File: src/rtl/mealy_fsm_unlocking_pkg.sv
// mealy_fsm_unlocking_pkg: password constant and counter widths shared by the unlocking FSM.
package mealy_fsm_unlocking_pkg;
    localparam int unsigned PWD_LEN      = 4;
    localparam logic [PWD_LEN-1:0] PASSWORD = 4'b1011;
    localparam int unsigned FAIL_CNT_W   = 8;
    localparam int unsigned LOCK_CNT_W   = 16;
endpackage

File: src/rtl/mealy_fsm_unlocking_lockout.sv
// mealy_fsm_unlocking_lockout: counts consecutive failed attempts and holds a timed lockout.
module mealy_fsm_unlocking_lockout
    import mealy_fsm_unlocking_pkg::*;
#(
    parameter int unsigned MAX_FAILS      = 3,
    parameter int unsigned LOCKOUT_CYCLES = 16
) (
    input  logic clk,
    input  logic reset,
    input  logic i_fail,
    input  logic i_pass,
    output logic o_locked
);
    logic [FAIL_CNT_W-1:0] r_fail_cnt;
    logic [LOCK_CNT_W-1:0] r_lock_cnt;
    logic                  w_trip;

    assign w_trip   = i_fail && (r_fail_cnt == FAIL_CNT_W'(MAX_FAILS - 1));
    assign o_locked = r_lock_cnt != '0;

    // Fail count stays saturated for the whole lockout and clears as it expires.
    always_ff @(posedge clk) begin
        if (reset) begin
            r_fail_cnt <= '0;
            r_lock_cnt <= '0;
        end else if (o_locked) begin
            r_lock_cnt <= r_lock_cnt - LOCK_CNT_W'(1);
            if (r_lock_cnt == LOCK_CNT_W'(1))
                r_fail_cnt <= '0;
        end else if (w_trip) begin
            r_fail_cnt <= r_fail_cnt + FAIL_CNT_W'(1);
            r_lock_cnt <= LOCK_CNT_W'(LOCKOUT_CYCLES);
        end else if (i_pass) begin
            r_fail_cnt <= '0;
        end else if (i_fail) begin
            r_fail_cnt <= r_fail_cnt + FAIL_CNT_W'(1);
        end
    end
endmodule

File: src/rtl/mealy_fsm_unlocking.sv
// mealy_fsm_unlocking: Mealy detector for serial password 1011, non-overlapping.
// Define MEALY_FSM_UNLOCKING_LOCKOUT_EN to add a fail counter with timed lockout.
module mealy_fsm_unlocking
    import mealy_fsm_unlocking_pkg::*;
#(
    parameter int unsigned MAX_FAILS      = 3,
    parameter int unsigned LOCKOUT_CYCLES = 16
) (
    input  logic clk,
    input  logic reset,
    input  logic serial_ready,
    input  logic serial_valid,
    input  logic serial_data,
    output logic unlock,
    output logic pwd_incorrect
);
    typedef enum logic [1:0] {IDLE, S_1, S_10, S_101} state_t;

    state_t current_state, next_state;
    logic   w_accept;
    logic   w_locked;
    logic   w_exp_bit;
    logic   w_match;

`ifdef MEALY_FSM_UNLOCKING_LOCKOUT_EN
    mealy_fsm_unlocking_lockout #(
        .MAX_FAILS      (MAX_FAILS),
        .LOCKOUT_CYCLES (LOCKOUT_CYCLES)
    ) u_lockout (
        .clk      (clk),
        .reset    (reset),
        .i_fail   (pwd_incorrect),
        .i_pass   (unlock),
        .o_locked (w_locked)
    );
`else
    assign w_locked = 1'b0;
`endif

    assign w_accept  = serial_valid & serial_ready & ~reset & ~w_locked;
    // State encoding doubles as the count of password bits already matched.
    assign w_exp_bit = PASSWORD[2'd3 - current_state];
    assign w_match   = serial_data == w_exp_bit;

    always_ff @(posedge clk) begin
        if (reset)
            current_state <= IDLE;
        else
            current_state <= next_state;
    end

    always_comb begin
        next_state    = current_state;
        unlock        = 1'b0;
        pwd_incorrect = 1'b0;
        if (w_locked) begin
            next_state = IDLE;
        end else if (w_accept) begin
            if (w_match) begin
                next_state = (current_state == S_101) ? IDLE : state_t'(current_state + 2'd1);
                unlock     = current_state == S_101;
            end else begin
                next_state    = IDLE;
                pwd_incorrect = current_state != IDLE;
            end
        end
    end
endmodule

File: config.mk
export PLATFORM = asap7
export DESIGN_NAME = mealy_fsm_unlocking
export DESIGN_NICKNAME = d
export VERILOG_FILES = /design/src/rtl/mealy_fsm_unlocking_pkg.sv /design/src/rtl/mealy_fsm_unlocking_lockout.sv /design/src/rtl/mealy_fsm_unlocking.sv
export SDC_FILE = /design/constraint.sdc
export NUM_CORES = 1
export LEC_CHECK = 0
export BUFFER_PORTS_ARGS = -buffer_cell BUFx4_ASAP7_75t_R
export CORE_AREA = 1 1 5.1 5.3
export CORNER = TC
export CTS_BUF_LIST = BUFx16f_ASAP7_75t_R
export DETAILED_ROUTE_END_ITERATION = 7
export DIE_AREA = 0 0 6.1 6.3
export GPL_TIMING_DRIVEN = 0
export PLACE_DENSITY = 0.37
export SKIP_CTS_REPAIR_TIMING = 1
export SYNTH_ARGS = -nofsm -noshare
export SYNTH_HDL_FRONTEND = slang
export SYNTH_SLANG_ARGS = --single-unit
File: constraint.sdc
# times in ps, capacitances in fF
create_clock -name clk -period 150 [get_ports clk]
set_input_delay 7.5 -clock clk [delete_from_list [all_inputs] [get_ports clk]]
set_output_delay 7.5 -clock clk [all_outputs]
set_load 0.5 [all_outputs]
==> results.sh, run 1 <==
export IMPL_die_w_um=6.10
export IMPL_clock_net_sink_count=2
export IMPL_detail_route_first_pass_iterations=1
export IMPL_r2r_setup_slack_ps=6
export IMPL_detail_route_wirelength_m2_um=16
export IMPL_cap_viol_max_count=0
export IMPL_placeableCoreArea_um2=16.4
export IMPL_timing_setup_critical_path_class="reg2out"
export IMPL_routed_via_count=194
export IMPL_critPathCaptureType="output port"
export IMPL_post_synth_instance_area_um2=1.90
export IMPL_yosys_area_top_type="DFFHQNx1_ASAP7_75t_R"
export IMPL_power_density_nw_per_um2=41800
export IMPL_vdd_ir_drop_max_mv=6.98
export IMPL_grt_pass1_vias=185
export IMPL_largest_register="current_state"
export IMPL_layout_drive_gt1_share_pct=53.8
export IMPL_timing_critical_path_required_ps=143
export IMPL_crit_buf_inv=2
export IMPL_die_area_um2=38.4
export IMPL_timing_critical_path_arrival_ps=183
export IMPL_via_per_inst=3.46
export IMPL_most_common_cell_after_layout_fill_and_taps_aside="BUFx4_ASAP7_75t_R"
export IMPL_drt_drc_violations_left=0
export IMPL_cpLargestDelayFamily="compound AO/OA/AOI/OAI gates"
export IMPL_clk_pin_slew_worst_paths_ps=6
export IMPL_clock_path_buffers=2
export IMPL_max_freq_mhz=5260
export IMPL_place_detailed_hpwl_um=31.1
export IMPL_number_of_flip_flops_in_the_largest_register=2
export IMPL_reg_top3="current_state x2"
export IMPL_area_delta_synth_final_pct=132
export IMPL_layout_cells_most_common_list="4 x BUFx4_ASAP7_75t_R, 3 x INVx1_ASAP7_75t_R, 3 x AO21x1_ASAP7_75t_R, 3 x BUFx16f_ASAP7_75t_R"
export IMPL_fill_cells=86
export IMPL_placementRows=15
export IMPL_syn_num_nets=22
export IMPL_crit_path_cell_chain="INVx1 -> AO21x1 -> OA211x2 -> BUFx6f"
export IMPL_post_synth_top_area_fraction_pct=30.8
export IMPL_grt_usage_pct=1.81
export IMPL_tritoncts="built"
export IMPL_chipHeight_um=6.30
export IMPL_cpMaxStageDelayCell="DFFHQNx1_ASAP7_75t_R"
export IMPL_insertedDiodeCount=0
export IMPL_clk_root_buffer_cell="BUFx16f_ASAP7_75t_R"
export IMPL_setup_tns_ps=-57.9
export IMPL_drt_wirelength_per_cell_um=0.786
export IMPL_finalNetCount=33
export IMPL_leading_post_synthesis_cells_by_cell_area="DFFHQNx1_ASAP7_75t_R 31%, AO21x1_ASAP7_75t_R 14%, AND4x1_ASAP7_75t_R 11%"
export IMPL_setup_repair_after_global_routing_missed_its_margin="yes"
export IMPL_yosys_cell_types_count=11
export IMPL_crit_path_max_fanout=3
export IMPL_area_used_by_multi_input_combinational_logic_um2=1.12
export IMPL_dr_wl_m4_um=5
export IMPL_whs_ps=11.5
export IMPL_clock_tree_htree_level_count=1
export IMPL_place_gp_congestion=0.457
export IMPL_cts_inserted_buffers=3
export IMPL_detailedRoute_firstIterationViolations=0
export IMPL_post_route_period_util_pct=127
export IMPL_ys_warnings_count=1
export IMPL_placement_io_buffers=6
export IMPL_grt_max_degree=6
export IMPL_status="finished, violations left"
export IMPL_floorplan_initialDensity_pct=11.6
export IMPL_yosysSeqAreaShare_pct=30.8
export IMPL_crit_path_start_kind="register"
export IMPL_timing_max_slew_rel_slack_pct=89.0
export IMPL_global_route_overflow_total=0
export IMPL_setup_viol_count_final=2
export IMPL_route_m3_wl_um=18
export IMPL_postRouteWirelength_um=44
export IMPL_worst_slew_pin_slew_ps=35.2
export IMPL_failing_checks="negative setup slack"
export IMPL_p_leak_uw=0.00441
export IMPL_drv_slew=0
export IMPL_final_seq_area_um2=0.583
export IMPL_final_hold_viol_count=0
export IMPL_finalWorstPathRequiredPeriod_ps=190
export IMPL_clock_skew_ps=0.631
export IMPL_number_of_antenna_violating_nets_in_the_routed_design=0
export IMPL_synth_ff_latch_count=2
export IMPL_synthCells=17
export IMPL_postSynthAreaPerCell_um2=0.111
export IMPL_global_route_wire_length_before_repair_um=72
export IMPL_critPathMaxStageDelay_ps=54
export IMPL_io_pins=7
export IMPL_setup_ws_ps=-40.2
export IMPL_clock_insertion_delay_at_the_later_pin_of_the_skew_report_ps=33
export IMPL_holdCritPathClass="in2reg"
==> stage by stage <==
stage	power, uW	setup WS, ps	util [%]	area [um2]	std cells
floorplan	21.2	8.14	-	1.90	17
global placement	25.7	-13.0	20.6	3.38	53
detailed placement	25.6	-13.0	20.6	3.38	53
CTS	185	-49.9	26.5	4.34	56
global route	188	-43.8	26.8	4.40	56
finish	184	-40.2	26.8	4.40	56
==> cells in the mapped netlist <==
| cell | number |
|---|---|
| AO21x1_ASAP7_75t_R | 3 |
| INVx1_ASAP7_75t_R | 3 |
| AND4x1_ASAP7_75t_R | 2 |
| DFFHQNx1_ASAP7_75t_R | 2 |
| AND2x2_ASAP7_75t_R | 1 |
| AND3x1_ASAP7_75t_R | 1 |
| AO32x2_ASAP7_75t_R | 1 |
| INVx2_ASAP7_75t_R | 1 |
| NAND2x2_ASAP7_75t_R | 1 |
| NOR2x1_ASAP7_75t_R | 1 |
| OA211x2_ASAP7_75t_R | 1 |
==> report_power, final <==
group          total [uW]  switching (uW)  internal [uW]
sequential           17.2           0.424           16.7
clock                 158            21.1            137
combinational        8.42            3.72           4.69
==> final timing paths <==
path                                                 endpoint  depth (start not counted)                     startpoint
worst max-delay path                            pwd_incorrect                          4  current_state[1]$_SDFFE_PP0P_
worst min-delay path            current_state[0]$_SDFFE_PP0P_                          3                          reset
worst max register to register  current_state[1]$_SDFFE_PP0P_                          3  current_state[0]$_SDFFE_PP0P_
worst min register to register  current_state[1]$_SDFFE_PP0P_                          2  current_state[1]$_SDFFE_PP0P_
==> layer usage <==
layer	global-route usage [%]	share of wire [%]	vias up
M4	1.49	11	7
M5	2.39	9.1	0
M6	0	0	0
M7	0	0	-
M1	-	-	79
M3	2.36	41	16
M2	3.07	36	92
==> kinds of logic after synthesis <==
| kind of cell | Yosys count | synth area share (%) |
|---|---|---|
| flip-flops | 2 | 30.8 |
| AND/OR/NAND/NOR | 6 | 32.3 |
| buffers and inverters | 4 | 10.0 |
| AO/OA/AOI/OAI | 5 | 26.9 |
==> worst min-delay path, delay by kind of cell <==
family | cells | cell delay (ps)
buffers and inverters | 2 | 28
and+or+nand+nor | 1 | 20
==> final cells by class <==
cell class,count,area share [%]
clock buffer,3,21.9
inverter,4,4.30
multi-input combinational,11,25.5
sequential,2,13.2
tap,30,19.9
timing repair buffer,6,15.2
(Power assumes the default switching activity.)
==> inputs of run 2 (changes only) <==
--- a/config.mk
+++ b/config.mk
@@ -11,7 +11,7 @@
 export CTS_BUF_LIST = BUFx16f_ASAP7_75t_R
 export DETAILED_ROUTE_END_ITERATION = 7
 export DIE_AREA = 0 0 6.1 6.3
-export GPL_TIMING_DRIVEN = 0
+export HOLD_SLACK_MARGIN = 12.0
 export PLACE_DENSITY = 0.37
 export SKIP_CTS_REPAIR_TIMING = 1
 export SYNTH_ARGS = -nofsm -noshare
==> run 2 against run 1 <==
The flow still finishes with violations (negative setup slack); hold slack got worse by 0.24 ps; critical path depth unchanged; clock skew decreased by 0.30 ps; worst setup slack improved by 6.0 ps; sequential share of layout area decreased by 0.78 points.
==> results.sh, run 2 (synthesized netlist as in run 1, its figures left out) <==
export IMPL_holdPathEnd="current_state[0]$_SDFFE_PP0P_"
export IMPL_clock_net_sink_count=2
export IMPL_placementRows=15
export IMPL_die_w_um=6.10
export IMPL_clock_skew_ps=0.336
export IMPL_dr_wl_m4_um=6
export IMPL_worst_r2r_path_depth=4
export IMPL_r2r_setup_slack_ps=-3
export IMPL_most_common_cell_after_layout_fill_and_taps_aside="BUFx4_ASAP7_75t_R"
export IMPL_vdd_ir_drop_max_mv=7.17
export IMPL_routed_via_count=194
export IMPL_status="finished, violations left"
export IMPL_global_route_wire_length_before_repair_um=72
export IMPL_critPathMaxStageDelay_ps=54
export IMPL_placement_io_buffers=6
export IMPL_final_cell_area_um2=4.68
export IMPL_max_freq_mhz=5430
export IMPL_crit_buf_inv=2
export IMPL_detail_route_first_pass_iterations=1
export IMPL_largest_register="current_state"
export IMPL_drv_slew=0
export IMPL_detail_route_wirelength_m2_um=15
export IMPL_crit_path_max_fanout=4
export IMPL_postRouteWirelength_um=43
export IMPL_crit_reg2reg_capture="current_state[0]$_SDFFE_PP0P_"
export IMPL_whs_path_depth=3
export IMPL_via_per_inst=3.29
export IMPL_crit_path_cell_chain="INVx2 -> AO21x1 -> OA211x2 -> BUFx6f"
export IMPL_post_route_period_util_pct=123
export IMPL_final_hold_viol_count=0
export IMPL_die_area_um2=38.4
export IMPL_cpLargestDelayFamily="compound AO/OA/AOI/OAI gates"
export IMPL_timing_critical_path_arrival_ps=177
export IMPL_grt_usage_pct=1.83
export IMPL_clk_pin_slew_worst_paths_ps=6
export IMPL_drt_wirelength_per_cell_um=0.729
export IMPL_cts_inserted_buffers=3
export IMPL_crit_path_start_kind="register"
export IMPL_clock_tree_htree_level_count=1
export IMPL_place_gp_congestion=0.457
export IMPL_clock_path_buffers=2
export IMPL_fill_cells=76
export IMPL_placeableCoreArea_um2=16.4
export IMPL_reg_top3="current_state x2"
export IMPL_clock_insertion_delay_at_the_later_pin_of_the_skew_report_ps=33
export IMPL_failing_checks="negative setup slack"
export IMPL_report_power_total_uw=184
export IMPL_power_density_nw_per_um2=39400
export IMPL_tritoncts="built"
export IMPL_grt_max_degree=6
export IMPL_detailedRoute_firstIterationViolations=0
export IMPL_finalWorstPathRequiredPeriod_ps=184
export IMPL_postPlaceCellArea_um2=3.47
export IMPL_insertedDiodeCount=0
export IMPL_p_leak_uw=0.00501
export IMPL_setup_repair_after_global_routing_missed_its_margin="yes"
export IMPL_io_pins=7
export IMPL_drt_drc_violations_left=0
export IMPL_timing_max_slew_rel_slack_pct=90.8
export IMPL_global_route_overflow_total=0
export IMPL_timing_rr_start="current_state[0]$_SDFFE_PP0P_"
export IMPL_hold_start="reset"
export IMPL_holdCritPathClass="in2reg"
export IMPL_route_m3_wl_um=16
export IMPL_cpMaxStageDelayCell="DFFHQNx1_ASAP7_75t_R"
export IMPL_number_of_antenna_violating_nets_in_the_routed_design=0
export IMPL_finalNetCount=36
export IMPL_timing_setup_critical_path_class="reg2out"
export IMPL_number_of_flip_flops_in_the_largest_register=2
export IMPL_floorplan_initialDensity_pct=11.6
export IMPL_area_delta_synth_final_pct=147
export IMPL_layout_drive_gt1_share_pct=62.1
export IMPL_clk_root_buffer_cell="BUFx16f_ASAP7_75t_R"
export IMPL_cap_viol_max_count=0
export IMPL_worst_slew_pin_slew_ps=29.3
export IMPL_chipHeight_um=6.30
export IMPL_critPathCaptureType="output port"
export IMPL_setup_ws_ps=-34.3
export IMPL_setup_viol_count_final=3
export IMPL_grt_pass1_vias=199
export IMPL_layout_cells_most_common_list="4 x BUFx4_ASAP7_75t_R, 3 x AO21x1_ASAP7_75t_R, 3 x BUFx16f_ASAP7_75t_R, 3 x BUFx3_ASAP7_75t_R"
export IMPL_timing_critical_path_required_ps=143
run 2: worst min-delay path: cells and delay by family:
kind                   cells  cell delay [ps]
buffers and inverters      2               28
AND/OR/NAND/NOR            1               19
run 2: area by class of cell:
cell class / count / area, um2 / share of cell area [%]
clock buffers: 3 / 0.962 / 20.6
inverters: 4 / 0.204 / 4.36
multi-input cells: 11 / 1.12 / 24.0
flip-flops and latches: 2 / 0.583 / 12.5
well taps: 30 / 0.875 / 18.7
repair buffers: 9 / 0.933 / 19.9
run 2: worst max-delay path by stage:
stage                                  start                       endpoint  slack [ps]  cells past startpoint
4_1_cts        current_state[1]$_SDFFE_PP0P_                  pwd_incorrect         -48                      4
2_1_floorplan  current_state[0]$_SDFFE_PP0P_  current_state[1]$_SDFFE_PP0P_           8                      3
5_1_grt        current_state[0]$_SDFFE_PP0P_                  pwd_incorrect         -39                      4
3_5_place_dp   current_state[1]$_SDFFE_PP0P_                  pwd_incorrect         -12                      4
3_3_place_gp   current_state[1]$_SDFFE_PP0P_                  pwd_incorrect         -12                      4
6_report       current_state[0]$_SDFFE_PP0P_                  pwd_incorrect         -34                      4
run 2: stage by stage:
step	utilization (%)	setup TNS [ps]	hold WS, ps	setup WS, ps	instances
2_1_floorplan	-	0	20.8	8.14	17
3_3_place_gp	21.2	-19.5	47.5	-12.2	54
3_5_place_dp	21.2	-17.1	46.3	-11.9	54
4_1_cts	27.0	-69.4	11.4	-48.0	57
5_1_grt	28.5	-62.6	13.0	-39.5	59
6_report	28.5	-49.2	11.3	-34.3	59
run 2: where the power goes:
part | internal [uW] | switching (uW)
clock | 137 | 20.5
sequential | 16.7 | 0.321
combinational | 5.60 | 3.98
run 2: routing by layer:
layer / vias up / global-route usage (%) / share of wire (%)
M6: 0 / 0 / 0
M7: - / 0 / 0
M2: 92 / 3.17 / 35
M4: 8 / 2.18 / 14
M3: 10 / 2.12 / 37
M1: 84 / - / -
M5: 0 / 2.07 / 9.3
==> inputs of run 3 (changes only) <==
==> constraint.sdc (replaced) <==
# times in ps, capacitances in fF
create_clock -name clk -period 150 [get_ports clk]
set_input_delay 15 -clock clk [delete_from_list [all_inputs] [get_ports clk]]
set_output_delay 15 -clock clk [all_outputs]
set_load 0.5 [all_outputs]
==> run 3 against run 2 <==
The run still ends with negative setup slack unresolved; register-to-register slack is essentially flat; clock skew increased by 0.18 ps; die area is the same; sequential cell count unchanged; sequential power barely moved; final area unchanged; utilization is the same; via count increased by 1.5%; hold slack gained 8.9 ps; worst setup slack worse by 10 ps; critical path type unchanged; critical endpoint unchanged.
==> results.sh, run 3 (synthesized netlist as in run 1, its figures left out) <==
export IMPL_critPathCaptureType="output port"
export IMPL_place_gp_congestion=0.457
export IMPL_r2r_setup_slack_ps=-4
export IMPL_finalNetCount=36
export IMPL_worst_slew_pin_slew_ps=33.9
export IMPL_io_pins=7
export IMPL_drt_drc_violations_left=0
export IMPL_worst_r2r_path_depth=4
export IMPL_setup_viol_count_final=4
export IMPL_power_density_nw_per_um2=39300
export IMPL_clock_path_buffers=2
export IMPL_clock_skew_ps=0.521
export IMPL_vdd_ir_drop_max_mv=6.37
export IMPL_power_share_clock_pct=85.5
export IMPL_holdPathEnd="current_state[0]$_SDFFE_PP0P_"
export IMPL_clk_root_buffer_cell="BUFx16f_ASAP7_75t_R"
export IMPL_setup_repair_after_global_routing_missed_its_margin="yes"
export IMPL_finalNonFillerCells=59
export IMPL_timing_max_slew_rel_slack_pct=89.4
export IMPL_number_of_antenna_violating_nets_in_the_routed_design=0
export IMPL_grt_max_degree=6
export IMPL_most_common_cell_after_layout_fill_and_taps_aside="BUFx4_ASAP7_75t_R"
export IMPL_timing_setup_critical_path_class="reg2out"
export IMPL_cap_viol_max_count=0
export IMPL_post_route_period_util_pct=130
export IMPL_finalWorstPathRequiredPeriod_ps=195
export IMPL_fill_cells=89
export IMPL_power_sequential_fraction_pct=9.3
export IMPL_crit_path_max_fanout=3
export IMPL_report_power_total_uw=184
export IMPL_tritoncts="built"
export IMPL_failing_checks="negative setup slack"
export IMPL_crit_reg2reg_capture="current_state[0]$_SDFFE_PP0P_"
export IMPL_clock_insertion_delay_at_the_later_pin_of_the_skew_report_ps=33
export IMPL_crit_path_start_kind="register"
export IMPL_p_switching_uw=24.5
export IMPL_largest_register="current_state"
export IMPL_floorplan_initialDensity_pct=11.6
export IMPL_global_route_overflow_total=0
export IMPL_whs_path_depth=3
export IMPL_postRouteWirelength_um=44
export IMPL_timing_critical_path_arrival_ps=180
export IMPL_grt_pass1_vias=192
export IMPL_layout_drive_gt1_share_pct=62.1
export IMPL_intPower_uw=160
export IMPL_drt_wirelength_per_cell_um=0.746
export IMPL_via_per_inst=3.34
export IMPL_clock_tree_htree_level_count=1
export IMPL_power_combinational_fraction_pct=5.2
export IMPL_insertedDiodeCount=0
export IMPL_detail_route_first_pass_iterations=1
export IMPL_drv_slew=0
export IMPL_layout_cells_most_common_list="4 x BUFx4_ASAP7_75t_R, 3 x AO21x1_ASAP7_75t_R, 3 x BUFx16f_ASAP7_75t_R, 3 x BUFx3_ASAP7_75t_R"
export IMPL_reg_top3="current_state x2"
export IMPL_timing_critical_path_required_ps=135
export IMPL_clk_pin_slew_worst_paths_ps=6
export IMPL_dpl_cell_count=55
export IMPL_hold_start="reset"
export IMPL_place_detailed_hpwl_um=35.2
export IMPL_p_leak_uw=0.00500
export IMPL_clock_net_sink_count=2
export IMPL_routed_via_count=197
export IMPL_placementRows=15
export IMPL_placeableCoreArea_um2=16.4
export IMPL_die_w_um=6.10
export IMPL_area_delta_synth_final_pct=147
export IMPL_setup_ws_ps=-44.6
export IMPL_timing_rr_start="current_state[0]$_SDFFE_PP0P_"
export IMPL_holdCritPathClass="in2reg"
export IMPL_status="finished, violations left"
export IMPL_grt_usage_pct=1.75
export IMPL_detailedRoute_firstIterationViolations=0
export IMPL_final_hold_viol_count=0
export IMPL_cts_inserted_buffers=3
export IMPL_number_of_flip_flops_in_the_largest_register=2
export IMPL_placement_io_buffers=6
export IMPL_die_area_um2=38.4
export IMPL_sw_frac_of_total_pct=13.3
export IMPL_max_freq_mhz=5140
export IMPL_chipHeight_um=6.30
export IMPL_global_route_wire_length_before_repair_um=72
-- run 3: cell counts in the layout (fill, tap and decap cells not counted) --
No cell type changed its count.
-- run 3: critical path, stage by stage, from the launching register on --
cell and delay [ps]:
DFFHQNx1_ASAP7_75t_R 58, INVx2_ASAP7_75t_R 13, AO21x1_ASAP7_75t_R 22, OA211x2_ASAP7_75t_R 36, BUFx6f_ASAP7_75t_R 18
-- run 3: area by class of cell --
class | instances | area [um2] | share of cell area [%]
multi-input combinational | 11 | 1.12 | 24.0
clock buffer | 3 | 0.962 | 20.6
timing repair buffer | 9 | 0.933 | 19.9
tap | 30 | 0.875 | 18.7
sequential | 2 | 0.583 | 12.5
inverter | 4 | 0.204 | 4.36
-- run 3: worst max-delay path by stage --
stage | start | endpoint | slack [ps]
finish | current_state[1]$_SDFFE_PP0P_ | pwd_incorrect | -45
global route | current_state[1]$_SDFFE_PP0P_ | pwd_incorrect | -51
CTS | current_state[1]$_SDFFE_PP0P_ | pwd_incorrect | -56
detailed placement | current_state[1]$_SDFFE_PP0P_ | pwd_incorrect | -21
global placement | current_state[1]$_SDFFE_PP0P_ | pwd_incorrect | -20
floorplan | current_state[0]$_SDFFE_PP0P_ | current_state[1]$_SDFFE_PP0P_ | 8
-- run 3: metal layers --
layer / global-route usage (%) / vias up / wire length (um) / part of all wire (%)
M7: 0 / - / 0 / 0
M6: 0 / 0 / 0 / 0
M5: 1.74 / 0 / 3 / 6.8
M4: 2.29 / 7 / 7 / 16
M3: 1.87 / 15 / 16 / 36
M2: 3.27 / 91 / 16 / 36
M1: - / 84 / - / -
-- run 3: per-stage QoR --
stage / setup WS, ps / hold slack [ps] / util, % / setup TNS, ps / instance area, um2
3_3_place_gp: -19.7 / 55.3 / 21.7 / -35.2 / 3.56
5_1_grt: -50.8 / 20.6 / 28.5 / -107 / 4.68
2_1_floorplan: 8.14 / 28.3 / - / 0 / 1.90
3_5_place_dp: -20.7 / 55.3 / 21.7 / -34.4 / 3.56
4_1_cts: -56.2 / 20.2 / 27.6 / -99.0 / 4.52
6_report: -44.6 / 20.2 / 28.5 / -87.4 / 4.68
-- run 3: power by group through the flow --
stage               combinational [uW]  sequential [uW]  clock, uW
floorplan                         3.88             17.3          0
CTS                               9.45             17.1        159
global placement                  9.42             17.3          0
finish                            9.62             17.1        157
global route                      10.0             17.1        160
detailed placement                9.45             17.3          0
